--- src/rtl/ad7606_sample_sched.sv ---
// rtl/ad7606_sample_sched.sv - AD7606 conversion sequencer: ADC reset, trigger timing, timeout and overrun tracking
//
// Sequences the AD7606 serial reader. Pulses the ADC RESET pin and waits for
// settling, then issues single-cycle caiji_flag starts from a periodic timer
// or a software single-shot. Each conversion is closed by rd_done or aborted
// by a timeout that re-initialises the ADC.
//
// Ports:
//   clk, res           clock, asynchronous active-high reset
//   enable, period     periodic trigger enable and interval (period 0 = timer off)
//   single_shot        one-cycle request for a single conversion
//   os_sel, range_sel  oversampling / range selection, copied to the ADC pins
//   reinit             one-cycle request to rerun the ADC reset sequence
//   clear_err          one-cycle clear of sticky flags and counters
//   rd_done            end-of-frame pulse from the reader
//   ad_reset, ad_os, ad_range   ADC static control pins
//   caiji_flag         one-cycle start pulse to the reader
//   ready              high while idle
//   overrun, overrun_cnt        dropped timer ticks (sticky / saturating count)
//   timeout_err        sticky: reader did not finish in time
//   sample_cnt         completed frames (wrapping)
module ad7606_sample_sched #(
    parameter int RST_CYCLES    = 10,
    parameter int SETTLE_CYCLES = 100,
    parameter int TIMEOUT       = 4096,
    parameter int PER_W         = 24
) (
    input  logic             clk,
    input  logic             res,
    input  logic             enable,
    input  logic [PER_W-1:0] period,
    input  logic             single_shot,
    input  logic [2:0]       os_sel,
    input  logic             range_sel,
    input  logic             reinit,
    input  logic             clear_err,
    input  logic             rd_done,
    output logic             ad_reset,
    output logic [2:0]       ad_os,
    output logic             ad_range,
    output logic             caiji_flag,
    output logic             ready,
    output logic             overrun,
    output logic [15:0]      overrun_cnt,
    output logic             timeout_err,
    output logic [15:0]      sample_cnt
);

    typedef enum logic [2:0] {
        ST_RST_ADC,
        ST_SETTLE,
        ST_IDLE,
        ST_TRIG,
        ST_WAIT
    } state_t;

    localparam logic [31:0]      RST_LAST    = 32'(RST_CYCLES - 1);
    localparam logic [31:0]      SETTLE_LAST = 32'(SETTLE_CYCLES - 1);
    localparam logic [31:0]      WAIT_LAST   = 32'(TIMEOUT - 1);
    localparam logic [PER_W-1:0] PER_ONE     = PER_W'(1);

    state_t           state_q;
    logic [31:0]      seq_cnt_q;      // shared by RST_ADC, SETTLE and WAIT
    logic [PER_W-1:0] tmr_q, tmr_d;
    logic [PER_W-1:0] per_q, per_d;
    logic [PER_W-1:0] per_eff;
    logic             timer_run;
    logic             tick;
    logic             in_conv;

    logic             ad_reset_q;
    logic [2:0]       ad_os_q;
    logic             ad_range_q;
    logic             caiji_flag_q;
    logic             ready_q;
    logic             overrun_q;
    logic [15:0]      overrun_cnt_q;
    logic             timeout_err_q;
    logic [15:0]      sample_cnt_q;

    assign ad_reset    = ad_reset_q;
    assign ad_os       = ad_os_q;
    assign ad_range    = ad_range_q;
    assign caiji_flag  = caiji_flag_q;
    assign ready       = ready_q;
    assign overrun     = overrun_q;
    assign overrun_cnt = overrun_cnt_q;
    assign timeout_err = timeout_err_q;
    assign sample_cnt  = sample_cnt_q;

    assign in_conv = (state_q == ST_TRIG) || (state_q == ST_WAIT);

    // Trigger timer. The interval is captured on the first count of every
    // lap (count 0), so a new period only applies after the current lap wraps.
    always_comb begin
        timer_run = enable && (period != '0) &&
                    ((state_q == ST_IDLE) || in_conv);
        per_eff   = (tmr_q == '0) ? period : per_q;
        tick      = timer_run && (tmr_q == per_eff - PER_ONE);
        tmr_d     = '0;
        per_d     = per_q;
        if (timer_run) begin
            if (tmr_q == '0) begin
                per_d = period;
            end
            tmr_d = tick ? '0 : tmr_q + PER_ONE;
        end
    end

    always_ff @(posedge clk or posedge res) begin
        if (res) begin
            tmr_q <= '0;
            per_q <= '0;
        end else begin
            tmr_q <= tmr_d;
            per_q <= per_d;
        end
    end

    always_ff @(posedge clk or posedge res) begin
        if (res) begin
            state_q       <= ST_RST_ADC;
            seq_cnt_q     <= '0;
            ad_reset_q    <= 1'b1;
            ad_os_q       <= '0;
            ad_range_q    <= 1'b0;
            caiji_flag_q  <= 1'b0;
            ready_q       <= 1'b0;
            overrun_q     <= 1'b0;
            overrun_cnt_q <= '0;
            timeout_err_q <= 1'b0;
            sample_cnt_q  <= '0;
        end else begin
            caiji_flag_q <= 1'b0;

            // Config pins stay frozen for the whole conversion.
            if (!in_conv) begin
                ad_os_q    <= os_sel;
                ad_range_q <= range_sel;
            end

            // Clear first; set events below override it in the same cycle.
            if (clear_err) begin
                overrun_q     <= 1'b0;
                overrun_cnt_q <= '0;
                timeout_err_q <= 1'b0;
                sample_cnt_q  <= '0;
            end

            if (tick && in_conv) begin
                overrun_q <= 1'b1;
                if (clear_err) begin
                    overrun_cnt_q <= 16'd1;
                end else if (overrun_cnt_q != 16'hFFFF) begin
                    overrun_cnt_q <= overrun_cnt_q + 16'd1;
                end
            end

            case (state_q)
                ST_RST_ADC: begin
                    if (seq_cnt_q == RST_LAST) begin
                        state_q    <= ST_SETTLE;
                        ad_reset_q <= 1'b0;
                        seq_cnt_q  <= '0;
                    end else begin
                        seq_cnt_q <= seq_cnt_q + 32'd1;
                    end
                end
                ST_SETTLE: begin
                    if (seq_cnt_q == SETTLE_LAST) begin
                        state_q   <= ST_IDLE;
                        ready_q   <= 1'b1;
                        seq_cnt_q <= '0;
                    end else begin
                        seq_cnt_q <= seq_cnt_q + 32'd1;
                    end
                end
                ST_IDLE: begin
                    if (reinit) begin
                        state_q    <= ST_RST_ADC;
                        ad_reset_q <= 1'b1;
                        ready_q    <= 1'b0;
                        seq_cnt_q  <= '0;
                    end else if (tick || single_shot) begin
                        state_q      <= ST_TRIG;
                        caiji_flag_q <= 1'b1;
                        ready_q      <= 1'b0;
                    end
                end
                ST_TRIG: begin
                    state_q   <= ST_WAIT;
                    seq_cnt_q <= '0;
                end
                ST_WAIT: begin
                    // rd_done is checked first so a last-cycle finish is not an error.
                    if (rd_done) begin
                        state_q <= ST_IDLE;
                        ready_q <= 1'b1;
                        if (clear_err) begin
                            sample_cnt_q <= 16'd1;
                        end else begin
                            sample_cnt_q <= sample_cnt_q + 16'd1;
                        end
                    end else if (seq_cnt_q == WAIT_LAST) begin
                        state_q       <= ST_RST_ADC;
                        ad_reset_q    <= 1'b1;
                        timeout_err_q <= 1'b1;
                        seq_cnt_q     <= '0;
                    end else begin
                        seq_cnt_q <= seq_cnt_q + 32'd1;
                    end
                end
                default: begin
                    state_q    <= ST_RST_ADC;
                    ad_reset_q <= 1'b1;
                    ready_q    <= 1'b0;
                    seq_cnt_q  <= '0;
                end
            endcase
        end
    end

endmodule

--- config.mk ---
export PLATFORM = asap7
export DESIGN_NAME = ad7606_sample_sched
export DESIGN_NICKNAME = d
export VERILOG_FILES = /design/src/rtl/ad7606_sample_sched.sv
export SDC_FILE = /design/constraint.sdc
export NUM_CORES = 1
export LEC_CHECK = 0
export BUFFER_PORTS_ARGS = -buffer_cell BUFx2_ASAP7_75t_R
export CORE_MARGIN = 1
export CORE_UTILIZATION = 60
export CORNER = WC
export DETAILED_ROUTE_END_ITERATION = 10
export GPL_ROUTABILITY_DRIVEN = 1
export HOLD_SLACK_MARGIN = 15.0
export PLACE_DENSITY = 0.79
export SLEW_MARGIN = 20
export SYNTH_ARGS = -nofsm -noshare
export SYNTH_HDL_FRONTEND = slang
export SYNTH_SLANG_ARGS = --single-unit
--- constraint.sdc ---
# times in ps, capacitances in fF
create_clock -name clk -period 1963 [get_ports clk]
set_input_delay 196.3 -clock clk [delete_from_list [all_inputs] [get_ports clk]]
set_output_delay 196.3 -clock clk [all_outputs]
set_load 2 [all_outputs]
--- asap7_excerpts/config.mk ---
# From asap7/config.mk (excerpt)
# The design's config.mk overrides what is set with ?=.
export DONT_USE_CELLS          = *x1p*_ASAP7* *xp*_ASAP7*
export DONT_USE_CELLS          += SDF* ICG*
export IO_PLACER_H             ?= M4
export IO_PLACER_V             ?= M5
export MIN_ROUTING_LAYER       ?= M2
export MIN_CLK_ROUTING_LAYER   ?= M4
export MAX_ROUTING_LAYER       ?= M7
--- asap7_excerpts/tech.lef ---
# From asap7/lef/asap7_tech_1x_201209.lef (excerpt)
LAYER M2
  TYPE ROUTING ;
  DIRECTION HORIZONTAL ;
  WIDTH 0.018 ;
  PITCH 0.045 0.036 ;
END M2
LAYER M3
  TYPE ROUTING ;
  DIRECTION VERTICAL ;
  PITCH 0.036 ;
  WIDTH 0.018 ;
END M3
LAYER M4
  TYPE ROUTING ;
  DIRECTION HORIZONTAL ;
  PITCH 0.048 ;
  WIDTH 0.024 ;
END M4
LAYER M5
  TYPE ROUTING ;
  DIRECTION VERTICAL ;
  PITCH 0.048 ;
  WIDTH 0.024 ;
END M5
LAYER M6
  TYPE ROUTING ;
  DIRECTION HORIZONTAL ;
  PITCH 0.064 ;
  WIDTH 0.032 ;
END M6
LAYER M7
  TYPE ROUTING ;
  DIRECTION VERTICAL ;
  PITCH 0.064 ;
  WIDTH 0.032 ;
  TYPE ROUTING ;
  DIRECTION VERTICAL ;
END M7
# From asap7/lef/asap7sc7p5t_28_R_1x_220121a.lef (excerpt)
SITE asap7sc7p5t
  CLASS CORE ;
  SIZE 0.054 BY 0.270 ;
END asap7sc7p5t
--- asap7_excerpts/setRC.tcl ---
# From asap7/setRC.tcl (excerpt)
# kohm/um and fF/um, for estimates until the routed wires are extracted.
set_layer_rc -layer M2 -resistance 4.62311E-02 -capacitance 1.84542E-01
set_layer_rc -layer M3 -resistance 3.63251E-02 -capacitance 1.53955E-01
set_layer_rc -layer M4 -resistance 2.03083E-02 -capacitance 1.89434E-01
set_layer_rc -layer M5 -resistance 1.93005E-02 -capacitance 1.71593E-01
set_layer_rc -layer M6 -resistance 1.18619E-02 -capacitance 1.76146E-01
set_layer_rc -layer M7 -resistance 1.25311E-02 -capacitance 1.47030E-01
set_wire_rc -signal -resistance 3.23151E-02 -capacitance 1.73323E-01
set_wire_rc -clock -resistance 5.13971E-02 -capacitance 1.44549E-01
--- asap7_excerpts/cells.lib ---
/* An excerpt, not the whole library; the values are those that the flow read. It holds, for a
   selection of cell families, the type with the most total area after synthesis (run 1). It also
   covers part of the worst setup path after synthesis (run 1). Some of that path's arcs have their
   delay table, in full. The other tables are samples, cut to their first index points. Units and
   nominal conditions, the same in each file, are given once. Everything else is left out. */
/* asap7/lib/NLDM/asap7sc7p5t_AO_RVT_SS_nldm_211120.lib.gz */
library (asap7sc7p5t_AO_RVT_SS_nldm_211120) {
  delay_model : table_lookup;
  capacitive_load_unit (1,ff);
  leakage_power_unit : "1pW";
  time_unit : "1ps";
  voltage_unit : "1V";
  nom_temperature : 100;
  nom_voltage : 0.63;
  operating_conditions (PVT_0P63V_100C) {
    process : 1;
    temperature : 100;
    voltage : 0.63;
  }
  lu_table_template (delay_template_7x7_x1) {
    variable_1 : input_net_transition;
    variable_2 : total_output_net_capacitance;
  }
  cell (AO31x2_ASAP7_75t_R) {
    area : 0.23328;
    pin (Y) {
      direction : output;
      function : "(A1 * A2 * A3) + (B)";
      max_capacitance : 92.16;
      timing () {
        related_pin : "A3";
        timing_sense : positive_unate;
        timing_type : combinational;
        cell_rise (delay_template_7x7_x1) {
          index_1 ("5, 10, 20, 40, 80, 160, 320");
          index_2 ("1.44, 2.88, 5.76, 11.52, 23.04, 46.08, 92.16");
          values ( \
            "30.6873, 36.4811, 46.5896, 65.5342, 102.704, 176.657, 324.267", \
            "31.8688, 37.6596, 47.7594, 66.7277, 103.889, 177.844, 325.454", \
            "33.9898, 39.7549, 49.8668, 68.8344, 106.001, 179.957, 327.574", \
            "37.6394, 43.4458, 53.5329, 72.6396, 109.723, 183.682, 331.3", \
            "43.7182, 49.6623, 59.8796, 78.9611, 116.164, 190.12, 337.762", \
            "52.7601, 58.9908, 69.4753, 88.6976, 126.072, 200.058, 347.766", \
            "66.0977, 72.7409, 83.6051, 103.294, 140.809, 215.022, 363.252" \
          );
        }
      }
    }
    pin (A1) {
      direction : input;
      capacitance : 1.02485;
    }
    pin (A2) {
      direction : input;
      capacitance : 0.952211;
    }
    pin (A3) {
      direction : input;
      capacitance : 0.942882;
    }
    pin (B) {
      direction : input;
      capacitance : 0.85922;
    }
  }
}
/* asap7/lib/NLDM/asap7sc7p5t_SEQ_RVT_SS_nldm_220123.lib */
library (asap7sc7p5t_SEQ_RVT_SS_nldm_220123) {
  power_lut_template (passive_power_template_7x1) {
    variable_1 : input_transition_time;
  }
  cell (DFFASRHQNx1_ASAP7_75t_R) {
    area : 0.37908;
    leakage_power () {
      value : 4004.39;
    }
    pin (QN) {
      direction : output;
      function : "IQN";
      max_capacitance : 46.08;
    }
    pin (CLK) {
      direction : input;
      capacitance : 0.433982;
      internal_power () {
        when : "(!D * !RESETN * !SETN * !QN)";
        rise_power (passive_power_template_7x1) {
          index_1 ("5, 10");
          values ( \
            "0.212268, 0.210696" \
          );
        }
      }
    }
    pin (D) {
      direction : input;
      capacitance : 0.527811;
    }
    pin (RESETN) {
      direction : input;
      capacitance : 0.704025;
    }
    pin (SETN) {
      direction : input;
      capacitance : 1.02641;
    }
    ff (IQN,IQNN) {
      clear : "!SETN";
      clocked_on : "CLK";
      next_state : "!D";
      preset : "!RESETN";
    }
  }
}
/* asap7/lib/NLDM/asap7sc7p5t_SIMPLE_RVT_SS_nldm_211120.lib.gz */
library (asap7sc7p5t_SIMPLE_RVT_SS_nldm_211120) {
  lu_table_template (delay_template_7x7_x1) {
    variable_1 : input_net_transition;
    variable_2 : total_output_net_capacitance;
  }
  cell (AND2x2_ASAP7_75t_R) {
    area : 0.08748;
    leakage_power () {
      value : 2258.46;
    }
    pin (Y) {
      direction : output;
      function : "(A * B)";
      max_capacitance : 92.16;
    }
    pin (A) {
      direction : input;
      capacitance : 0.447496;
    }
    pin (B) {
      direction : input;
      capacitance : 0.490388;
    }
  }
  cell (OR3x1_ASAP7_75t_R) {
    area : 0.08748;
    leakage_power () {
      value : 1201.74;
    }
    pin (Y) {
      direction : output;
      function : "(A) + (B) + (C)";
      max_capacitance : 46.08;
    }
    pin (A) {
      direction : input;
      capacitance : 0.549179;
    }
    pin (B) {
      direction : input;
      capacitance : 0.510903;
    }
    pin (C) {
      direction : input;
      capacitance : 0.511424;
    }
  }
  cell (OR4x1_ASAP7_75t_R) {
    area : 0.10206;
    pin (Y) {
      direction : output;
      function : "(A) + (B) + (C) + (D)";
      max_capacitance : 46.08;
      timing () {
        related_pin : "D";
        timing_sense : positive_unate;
        timing_type : combinational;
        cell_fall (delay_template_7x7_x1) {
          index_1 ("5, 10, 20, 40, 80, 160, 320");
          index_2 ("0.72, 1.44, 2.88, 5.76, 11.52, 23.04, 46.08");
          values ( \
            "56.8821, 63.1783, 73.3117, 90.016, 119.582, 175.923, 287.422", \
            "57.9101, 64.2198, 74.318, 91.0416, 120.609, 176.954, 288.462", \
            "59.705, 66.0229, 76.118, 92.8381, 122.403, 178.752, 290.258", \
            "62.8918, 69.2171, 79.3043, 96.0238, 125.631, 181.93, 293.455", \
            "68.3739, 74.7798, 84.9038, 101.72, 131.353, 187.615, 299.114", \
            "75.2236, 81.9544, 92.5313, 109.861, 140.027, 196.596, 308.073", \
            "85.4376, 92.6479, 103.887, 121.816, 152.666, 209.758, 321.758" \
          );
        }
      }
    }
    pin (A) {
      direction : input;
      capacitance : 0.553988;
    }
    pin (B) {
      direction : input;
      capacitance : 0.50988;
    }
    pin (C) {
      direction : input;
      capacitance : 0.505853;
    }
    pin (D) {
      direction : input;
      capacitance : 0.524946;
    }
  }
  cell (XNOR2x2_ASAP7_75t_R) {
    area : 0.16038;
    leakage_power () {
      value : 3279.96;
    }
    pin (Y) {
      direction : output;
      function : "(A * B) + (!A * !B)";
      max_capacitance : 92.16;
    }
    pin (A) {
      direction : input;
      capacitance : 0.902191;
    }
    pin (B) {
      direction : input;
      capacitance : 0.858791;
    }
  }
}
The excerpt's cells in the synthesized netlist (run 1)
{"lib_cell": "DFFASRHQNx1", "n": 124, "total_area_um2": 47.006}
{"lib_cell": "XNOR2x2", "n": 42, "total_area_um2": 6.736}
{"lib_cell": "AND2x2", "n": 66, "total_area_um2": 5.774}
{"lib_cell": "OR3x1", "n": 57, "total_area_um2": 4.986}
{"lib_cell": "OR4x1", "n": 35, "total_area_um2": 3.572}
{"lib_cell": "AO31x2", "n": 15, "total_area_um2": 3.499}
{"lib_cell": "types not in the excerpt (29)", "n": 582, "total_area_um2": 55.375}
{"lib_cell": "total", "n": 921, "total_area_um2": 126.948}

Slew, load and delay along the worst setup path after synthesis (run 1)
No wires, ideal clock.
{"block": "synth_launch", "path_type": "input to register", "input_arrival_ps": 196.3}
{"lib_cell": "OR3x1", "pins": "C->Y", "edge_in_out": "fall->fall", "input_slew_ps": 0.0, "load_cap_fF": 3.53, "arc_delay_ps": 60.0}
{"lib_cell": "OR4x1", "pins": "C->Y", "edge_in_out": "fall->fall", "input_slew_ps": 45.9, "load_cap_fF": 0.52, "arc_delay_ps": 61.4}
{"lib_cell": "OR4x1", "pins": "D->Y", "edge_in_out": "fall->fall", "input_slew_ps": 20.5, "load_cap_fF": 1.33, "arc_delay_ps": 65.1}
{"lib_cell": "NAND2x1", "pins": "A->Y", "edge_in_out": "fall->rise", "input_slew_ps": 28.9, "load_cap_fF": 5.68, "arc_delay_ps": 55.9}
{"lib_cell": "AND5x1", "pins": "A->Y", "edge_in_out": "rise->rise", "input_slew_ps": 91.7, "load_cap_fF": 0.86, "arc_delay_ps": 72.9}
{"lib_cell": "XNOR2x2", "pins": "B->Y", "edge_in_out": "rise->rise", "input_slew_ps": 28.9, "load_cap_fF": 1.65, "arc_delay_ps": 40.9}
{"lib_cell": "AND5x1", "pins": "A->Y", "edge_in_out": "rise->rise", "input_slew_ps": 21.2, "load_cap_fF": 2.74, "arc_delay_ps": 67.9}
{"lib_cell": "AND4x1", "pins": "A->Y", "edge_in_out": "rise->rise", "input_slew_ps": 53.0, "load_cap_fF": 3.96, "arc_delay_ps": 76.4}
{"lib_cell": "BUFx3", "pins": "A->Y", "edge_in_out": "rise->rise", "input_slew_ps": 67.4, "load_cap_fF": 9.01, "arc_delay_ps": 58.4}
{"lib_cell": "AO31x2", "pins": "A3->Y", "edge_in_out": "rise->rise", "input_slew_ps": 49.5, "load_cap_fF": 0.51, "arc_delay_ps": 35.3}
{"lib_cell": "AND3x1", "pins": "B->Y", "edge_in_out": "rise->rise", "input_slew_ps": 15.5, "load_cap_fF": 0.53, "arc_delay_ps": 34.7}
{"block": "synth_capture", "arrival_ps": 825.1, "t_required_ps": 1927.5, "setup_slack_ps": 1102.3}

==> results of run 1 <==
## layer usage
metal / vias up / wire, microns / GRT usage
M7: - / 0 / 0
M6: 0 / 2 / 0
M3: 600 / 1310 / 0.229
M1: 3491 / - / -
M5: 2 / 71 / 0.0280
M2: 5209 / 936 / 0.273
M4: 69 / 261 / 0.0276
## flip-flops by register name (all words and copies together), names as in the netlist
signal,cells
seq_cnt_q,32
per_q,24
tmr_q,24
overrun_cnt,16
sample_cnt,16
ad_os,3
state_q,3
ad_range,1
ad_reset,1
caiji_flag,1
overrun,1
ready,1
timeout_err,1
## cell type report
class | instances | area [sq um]
multi-input cells | 657 | 72.4
fillers | 1132 | 63.8
flip-flops and latches | 124 | 47.0
repair buffers | 82 | 6.11
tie cells | 124 | 5.42
inverters | 94 | 4.16
clock buffers | 18 | 3.54
well taps | 106 | 3.09
clock inverters | 12 | 1.52
## logic make-up after synthesis
| family | synth area share |
|---|---|
| compound gates | 0.178 |
| xor+xnor | 0.0872 |
| buf+inv | 0.0588 |
| flops | 0.370 |
| other cells | 0.000345 |
| simple gates | 0.305 |
## cell usage after synthesis (27+ instances only)
cell	number
AND3x1	63
OR4x1	35
OA21x2	29
OAI21x1	42
AND4x1	47
DFFASRHQNx1	124
NAND2x1	54
XNOR2x2	42
INVx1	94
AND2x2	66
AO21x1	48
BUFx2	40
OR3x1	57
XOR2x2	27
## critical path, cell delays in order (launching register included)
cell and delay, ps:
DFFASRHQNx1 129, AND4x1 51, NAND2x1 116, OR3x1 107, BUFx2 87, AO21x1 47, AND5x1 64, XNOR2x2 43
AND5x1 72, AND4x1 144, NAND2x1 102, AOI221x1 37
## metrics by stage
step / utilization / instances / area (sq um) / total power [mW]
finish: 0.692 / 1217 / 143 / 0.226
global route: 0.692 / 1217 / 143 / 0.234
CTS: 0.692 / 1217 / 143 / 0.226
detailed placement: 0.667 / 1187 / 138 / 0.167
global placement: 0.666 / 1185 / 138 / 0.167
floorplan: - / 1044 / 132 / 0.155
## power by group
| group | switching [mW] | total [mW] | leakage, nW | internal [mW] |
|---|---|---|---|---|
| logic | 0.0557 | 0.106 | 1200 | 0.0488 |
| registers | 0.00920 | 0.0621 | 244 | 0.0527 |
| clock network | 0.0262 | 0.0583 | 90.8 | 0.0321 |
| total | 0.0911 | 0.226 | 1540 | 0.134 |
## final timing paths
path                                    to        start  cells past startpoint  slack [ps]
max reg2reg                overrun_cnt[11]     tmr_q[3]                     11         915
max in group asynchronous         ad_reset          res                      3        1568
min reg2reg                    timeout_err  timeout_err                      2         102
min in group asynchronous         tmr_q[5]          res                      2         122
max                        overrun_cnt[11]     tmr_q[3]                     11         915
min                            timeout_err  timeout_err                      2         102
==> flow_summary_export.csv, run 1 <==
group,metric,value,unit
grt,grt_first_pass_wirelength,4.12,mm
sta,grt_setup_unrepaired,"false",
detailed_routing,dr.pass1.iters,4,
sta,fin_crit_sh,0.534,
layout,drive_gt1_frac,0.300,
detailed_routing,vias_per_cell,7.70,
power_and_ir_drop,power_density,1580,mW/mm^2
logic_synthesis,syn_area,127,sq um
cts,clock-root-buffer,"BUFx4",
sta,setup_viol,0,
logic_synthesis,synth-seq-cells,124,
place,port_buffers,75,
cts,clk_latency,126,ps
setup_path,worst-path-max-fanout,22,
floorplan,io_pins,76,
place,dp_hpwl,1.95,mm
setup_path,crit_required,2048,ps
cts,htree_levels,4,
floorplan,fp.dieW,16.5,microns
detailed_routing,wirelength,2.58,mm
cts,cts_made_buffers,17,
detailed_routing,routedWlPerCell,2.12,microns
sta,fin_skew,8.39,ps
floorplan,rows,53,
logic_synthesis,synth_top_area_share,0.370,
cts,clk_pin_slew,22,ps
layout,antennaDiodeCount,0,
sta,tns,0,ps
cts,postCtsHoldBufs,0,
status,status,"completed",
cts,cts_sinks,124,
layout,areaGrowthSynthToFinish,12.9,%
detailed_routing,drc,0,
sta,worst_slack,915,ps
power_and_ir_drop,ir_worst_vdd,652,uV
floorplan,dieArea,274,sq um
logic_synthesis,synth_warnings,1,
detailed_routing,drt_iter0_drc,172,
sta,tightest_slew,245,ps
logic_synthesis,avgSynthCellArea,0.138,sq um
power_and_ir_drop,cellLeakagePower,1540,nW
sta,min_period,1048,ps
layout,mostFrequentLayoutCells,"124 x DFFASRHQNx1, 124 x TIEHIx1, 93 x INVx1, 79 x BUFx2, 66 x AND2x2",
logic_synthesis,synth-main-ff-cell,"DFFASRHQNx1",
layout,num-nets-final,1135,
place,post-place-ws,935,ps
logic_synthesis,ys_types,35,
grt,grt_max_degree,71,
grt,grt_pass1_vias,8298,
floorplan,die_h,16.5,microns
setup_path,crit_arrival,1133,ps
sta,report.final.slew_viol_count,0,
logic_synthesis,syn_inst,921,
setup_path,critPathCaptureType,"register",
floorplan,core,207,sq um
sta,relSlewSlack,0.234,
logic_synthesis,yosysTopAreaCell,"DFFASRHQNx1",
cts,cts_setup_buffers,0,
setup_path,path_class,"register to register",
logic_synthesis,synth_area_leaders,"DFFASRHQNx1 37%, XNOR2x2 5.3%, AND2x2 4.5%",
cts,cts_resized,0,
sta,hold_violations,0,
floorplan,start_util,0.613,
place,gp_congestion,0.626,
hold_path,worstHoldPathType,"register to register",
grt,overflow,0,
grt,grt_usage,0.114,
logic_synthesis,synth.yosys.seq_area_share,0.370,
cts,clockBufferDepth,2,
detailed_routing,drt.antenna.violating_nets,0,
flow_run,drv_cap,0,
setup_path,startpoint_type,"register",
logic_synthesis,async_flop_share,1.00,
detailed_routing,vias,9371,
cts,cts_tree,"done",
sta,hold_slack,102,ps
sta,max_freq,954,MHz
Note: power is estimated with default switching activity, not from simulation.
==> inputs of run 2 (changes only) <==
--- a/config.mk
+++ b/config.mk
@@ -7,12 +7,12 @@
 export LEC_CHECK = 0
 export BUFFER_PORTS_ARGS = -buffer_cell BUFx2_ASAP7_75t_R
 export CORE_MARGIN = 1
-export CORE_UTILIZATION = 60
+export CORE_UTILIZATION = 55
 export CORNER = WC
 export DETAILED_ROUTE_END_ITERATION = 10
 export GPL_ROUTABILITY_DRIVEN = 1
 export HOLD_SLACK_MARGIN = 15.0
-export PLACE_DENSITY = 0.79
+export PLACE_DENSITY = 0.77
 export SLEW_MARGIN = 20
 export SYNTH_ARGS = -nofsm -noshare
 export SYNTH_HDL_FRONTEND = slang
==> constraint.sdc (replaced) <==
# times in ps, capacitances in fF
create_clock -name clk -period 910 [get_ports clk]
set_input_delay 91 -clock clk [delete_from_list [all_inputs] [get_ports clk]]
set_output_delay 91 -clock clk [all_outputs]
set_load 2 [all_outputs]
==> flow_summary_export.csv, run 2 (synthesis gave the netlist of run 1 again) <==
group,metric,value,unit
status,status,"completed",
setup_path,startpoint_type,"register",
cts,clock-root-buffer,"BUFx4",
power_and_ir_drop,power,0.504,mW
sta,fin_crit_sh,0.945,
grt,overflow,0,
detailed_routing,dr.pass1.iters,4,
cts,cts_made_buffers,17,
setup_path,critPathCaptureType,"register",
power_and_ir_drop,cellLeakagePower,1600,nW
power_and_ir_drop,power.switching,0.202,mW
hold_path,worstHoldPathType,"input port to register",
detailed_routing,drt.antenna.violating_nets,0,
detailed_routing,vias,9522,
layout,mostFrequentLayoutCells,"124 x DFFASRHQNx1, 124 x TIEHIx1, 114 x BUFx2, 93 x INVx1, 66 x AND2x2",
layout,drive_gt1_frac,0.322,
cts,htree_levels,4,
floorplan,dieArea,296,sq um
floorplan,io_pins,76,
grt,grt_pass1_vias,8525,
layout,fillCellCount,1199,
power_and_ir_drop,p_sw_frac,0.401,
cts,cts_setup_buffers,0,
detailed_routing,drc,0,
grt,grt_first_pass_wirelength,4.21,mm
sta,hold_slack,15.9,ps
hold_path,hp-start,"clear_err",
flow_run,drv_cap,0,
sta,setup_viol,0,
floorplan,fp.dieW,17.2,microns
power_and_ir_drop,seqPwrFrac,0.264,
cts,clk_latency,125,ps
detailed_routing,vias_per_cell,7.58,
detailed_routing,routedWlPerCell,2.10,microns
sta,worst_slack,49.9,ps
sta,report.final.slew_viol_count,0,
hold_path,min_to,"overrun_cnt[14]",
place,dp_hpwl,1.97,mm
grt,grt_max_degree,76,
floorplan,die_h,17.2,microns
detailed_routing,drt_iter0_drc,239,
layout,areaGrowthSynthToFinish,15.8,%
detailed_routing,wl_m2,969,microns
power_and_ir_drop,power_density,3430,mW/mm^2
hold_path,whs_path_depth,2,
power_and_ir_drop,internal-power,0.300,mW
grt,grt_usage,0.108,
setup_path,crit_arrival,966,ps
power_and_ir_drop,power_frac_comb,0.458,
setup_path,worstReg2RegEnd,"overrun_cnt[11]",
setup_path,reg2reg_slack,50,ps
power_and_ir_drop,ir_worst_vdd,1490,uV
place,post-place-ws,63.7,ps
floorplan,rows,55,
sta,hold_violations,0,
cts,cts_resized,0,
layout,num-nets-final,1169,
layout,reg_top3,"seq_cnt_q (32), per_q (24), tmr_q (24)",
cts,clk_pin_slew,25,ps
sta,tightest_slew,259,ps
setup_path,timing.rr.start,"tmr_q[17]",
setup_path,path_class,"register to register",
layout,largest_register_ffs,32,
layout,antennaDiodeCount,0,
sta,grt_setup_unrepaired,"false",
cts,clockBufferDepth,2,
place,gp_congestion,0.644,
floorplan,core,225,sq um
cts,cts_sinks,124,
power_and_ir_drop,p_clk_frac,0.278,
setup_path,r2r_cells,11,
sta,relSlewSlack,0.192,
sta,fin_skew,8.62,ps
layout,regMostFlops,"seq_cnt_q",
detailed_routing,m3_length,1.33,mm
place,port_buffers,75,
cts,cts_tree,"done",
setup_path,worst-path-max-fanout,13,
floorplan,start_util,0.565,
sta,tns,0,ps
detailed_routing,m4_length,284,microns
sta,min_period,860,ps
detailed_routing,wirelength,2.64,mm
sta,max_freq,1160,MHz
setup_path,crit_required,1016,ps
run 2: changes by cell type in the layout (fill, tap and decap cells not counted), sizes merged:
cell     delta
INV         -3
BUF        +37
CKINVDC     +2
run 2: worst max path at each step:
stage,start,end,cells after the start
2_1_floorplan,res,ad_reset,1
3_3_place_gp,tmr_q[4],tmr_q[23],10
3_5_place_dp,tmr_q[4],tmr_q[23],10
4_1_cts,tmr_q[4],tmr_q[23],10
5_1_grt,tmr_q[17],overrun_cnt[11],11
6_report,tmr_q[17],overrun_cnt[11],11
run 2: area by class of cell:
type | instances | area (sq um) | share of cell area
clock buffer | 21 | 4.05 | 0.0276
timing repair buffer | 116 | 8.65 | 0.0588
tap | 110 | 3.21 | 0.0218
tie | 124 | 5.42 | 0.0369
clock inverter | 11 | 2.03 | 0.0138
multi-input combinational | 657 | 72.4 | 0.493
sequential | 124 | 47.0 | 0.320
inverter | 94 | 4.16 | 0.0283
run 2: stage by stage:
| stage | cell area, sq um | instances | util |
|---|---|---|---|
| final | 147 | 1257 | 0.654 |
| after global routing | 147 | 1257 | 0.654 |
| after CTS | 147 | 1257 | 0.654 |
| after detailed placement | 140 | 1216 | 0.624 |
| after global placement | 140 | 1216 | 0.624 |
| after floorplan | 132 | 1044 | - |
run 2: routing by layer:
metal / share of wire / vias up / global-route usage
M7: 0 / - / 0
M3: 0.50 / 617 / 0.219
M4: 0.11 / 54 / 0.0212
M6: 0 / 0 / 0
M1: - / 3561 / -
M2: 0.37 / 5290 / 0.264
M5: 0.020 / 0 / 0.0235
run 2: power by group through the flow:
stage,registers [mW],logic (mW),clock network [mW]
finish,0.133,0.231,0.140
global route,0.135,0.241,0.145
CTS,0.133,0.229,0.141
detailed placement,0.135,0.228,0
global placement,0.135,0.226,0
floorplan,0.131,0.202,0
run 2: what timing repair did:
action | CTS | global route
hold endpoints to repair | 12 | 0
hold buffers | 9 | 0
setup endpoints to repair | 0 | 0
run 2: worst max-delay path: stages, from the launching register on:
cell	delay, ps
DFFASRHQNx1	110
AND4x1	64
AND2x2	69
AND3x1	126
OA211x2	77
OR4x1	40
OA211x2	43
AND5x1	78
AND4x1	86
BUFx2	76
AO31x2	43
AOI221x1	23
==> inputs of run 3 (changes only) <==
--- a/config.mk
+++ b/config.mk
@@ -12,7 +12,7 @@
 export DETAILED_ROUTE_END_ITERATION = 10
 export GPL_ROUTABILITY_DRIVEN = 1
 export HOLD_SLACK_MARGIN = 15.0
-export PLACE_DENSITY = 0.77
+export PLACE_DENSITY = 0.81
 export SLEW_MARGIN = 20
 export SYNTH_ARGS = -nofsm -noshare
 export SYNTH_HDL_FRONTEND = slang
==> flow_summary_export.csv, run 3 (synthesis gave the netlist of run 1 again) <==
group,metric,value,unit
status,status,"completed",
cts,cts_tree,"done",
setup_path,path_class,"register to register",
setup_path,critPathCaptureType,"register",
place,gp_congestion,0.604,
power_and_ir_drop,cellLeakagePower,1610,nW
grt,grt_first_pass_wirelength,4.18,mm
flow_run,drv_cap,0,
sta,fin_skew,11.8,ps
cts,cts_resized,0,
cts,clock-root-buffer,"BUFx4",
sta,worst_slack,45.7,ps
detailed_routing,drt.antenna.violating_nets,0,
layout,fillCellCount,1138,
setup_path,crit_buf_inv,0,
power_and_ir_drop,p_sw_frac,0.397,
place,port_buffers,75,
power_and_ir_drop,p_clk_frac,0.280,
layout,postLayoutCoreUtil,0.655,
place,post-place-ws,56.6,ps
setup_path,crit_required,1000,ps
detailed_routing,vias_per_cell,7.57,
sta,tightest_slew,236,ps
setup_path,slowest_stage,"DFFASRHQNx1",
setup_path,crit_family,"simple AND/OR/NAND/NOR gates",
layout,regMostFlops,"seq_cnt_q",
power_and_ir_drop,power.switching,0.200,mW
detailed_routing,drt_iter0_drc,271,
detailed_routing,m3_length,1.30,mm
place,placedInstanceArea,140,sq um
layout,design_area,147,sq um
grt,overflow,0,
power_and_ir_drop,power_density,3430,mW/mm^2
cts,cts_setup_buffers,0,
floorplan,io_pins,76,
sta,hold_violations,0,
sta,grt_setup_unrepaired,"false",
setup_path,critical_path.most_common_cell,"OR4x1",
layout,mostFrequentLayoutCells,"124 x DFFASRHQNx1, 124 x TIEHIx1, 106 x BUFx2, 93 x INVx1, 66 x AND2x2",
layout,areaGrowthSynthToFinish,15.9,%
detailed_routing,wl_m2,971,microns
sta,fin_crit_sh,0.950,
hold_path,worstHoldPathType,"input port to register",
cts,cts_made_buffers,17,
setup_path,startpoint_type,"register",
setup_path,worst-path-max-fanout,6,
sta,max_freq,1160,MHz
grt,grt_max_degree,50,
floorplan,rows,55,
cts,clk_latency,126,ps
cts,clk_pin_slew,23,ps
floorplan,fp.dieW,17.2,microns
cts,clockBufferDepth,2,
cts,htree_levels,4,
floorplan,die_h,17.2,microns
layout,num-nets-final,1166,
sta,relSlewSlack,0.261,
floorplan,dieArea,296,sq um
sta,min_period,864,ps
setup_path,crit_chain,"OR5x1, OR3x1, OR4x1, OR5x1, OR4x1, OR4x1, OR3x1, OR2x2, XOR2x2, AND2x2",
setup_path,crit_path_max_incr_delay,124,ps
power_and_ir_drop,power_frac_comb,0.457,
floorplan,core,225,sq um
detailed_routing,routedWlPerCell,2.08,microns
power_and_ir_drop,seqPwrFrac,0.264,
grt,grt_pass1_vias,8467,
detailed_routing,drc,0,
grt,grt_usage,0.106,
sta,report.final.slew_viol_count,0,
power_and_ir_drop,ir_worst_vdd,1510,uV
detailed_routing,m4_length,277,microns
floorplan,start_util,0.565,
layout,antennaDiodeCount,0,
layout,reg_top3,"seq_cnt_q (32), per_q (24), tmr_q (24)",
detailed_routing,dr.pass1.iters,4,
cts,cts_sinks,124,
layout,largest_register_ffs,32,
sta,tns,0,ps
power_and_ir_drop,internal-power,0.303,mW
detailed_routing,wirelength,2.60,mm
setup_path,crit_arrival,954,ps
sta,setup_viol,0,
place,dp_hpwl,1.95,mm
detailed_routing,vias,9492,
layout,drive_gt1_frac,0.320,
==> run 3: worst reg2reg max path, stage by stage, from the launching register on <==
cell,delay (ps)
DFFASRHQNx1,124
OR5x1,102
OR3x1,72
OR4x1,85
OR5x1,103
OR4x1,83
OR4x1,79
OR3x1,61
OR2x2,45
XOR2x2,50
AND2x2,28
==> run 3: final cells by class <==
cell class                 instances  area, sq um  area share
clock buffer                      21         4.18      0.0284
tap                              110         3.21      0.0218
multi-input combinational        657         72.4       0.492
timing repair buffer             113         8.69      0.0591
tie                              124         5.42      0.0369
clock inverter                    11         2.00      0.0136
inverter                          94         4.16      0.0282
sequential                       124         47.0       0.320
==> run 3: worst paths after layout <==
kind	from	endpoint	slack, ps	cells after the start
worst min-delay path	clear_err	overrun_cnt[14]	21	2
max in group asynchronous	res	seq_cnt_q[21]	670	4
worst max-delay path	tmr_q[2]	tmr_q[23]	46	10
min in group asynchronous	res	seq_cnt_q[25]	30	3
worst max register to register	tmr_q[2]	tmr_q[23]	46	10
worst min register to register	sample_cnt[13]	sample_cnt[14]	103	2
==> run 3: stage by stage <==
step | hold slack, ps | instances | power, mW
after floorplan | 92.3 | 1044 | 0.333
after global placement | 101 | 1211 | 0.359
after detailed placement | 101 | 1211 | 0.361
after CTS | 17.6 | 1252 | 0.503
after global routing | 17.1 | 1254 | 0.521
final | 20.5 | 1254 | 0.505
==> run 3: metal layers <==
layer | vias up | GRT usage | part of all wire
M5 | 0 | 0.0224 | 0.020
M1 | 3555 | - | -
M3 | 652 | 0.213 | 0.50
M6 | 0 | 0 | 0
M2 | 5232 | 0.259 | 0.37
M4 | 53 | 0.0261 | 0.11
M7 | - | 0 | 0
==> run 3: power by group through the flow <==
stage / clock [mW] / sequential (mW) / combinational, mW
2_1_floorplan: 0 / 0.131 / 0.202
3_3_place_gp: 0 / 0.134 / 0.225
3_5_place_dp: 0 / 0.134 / 0.227
4_1_cts: 0.142 / 0.133 / 0.228
5_1_grt: 0.147 / 0.134 / 0.240
6_report: 0.141 / 0.133 / 0.231
==> run 3: timing repair <==
action,4_1_cts,5_1_grt
hold buffers,9,0
setup endpoints to repair,0,0
endpoints found under the hold margin,44,0
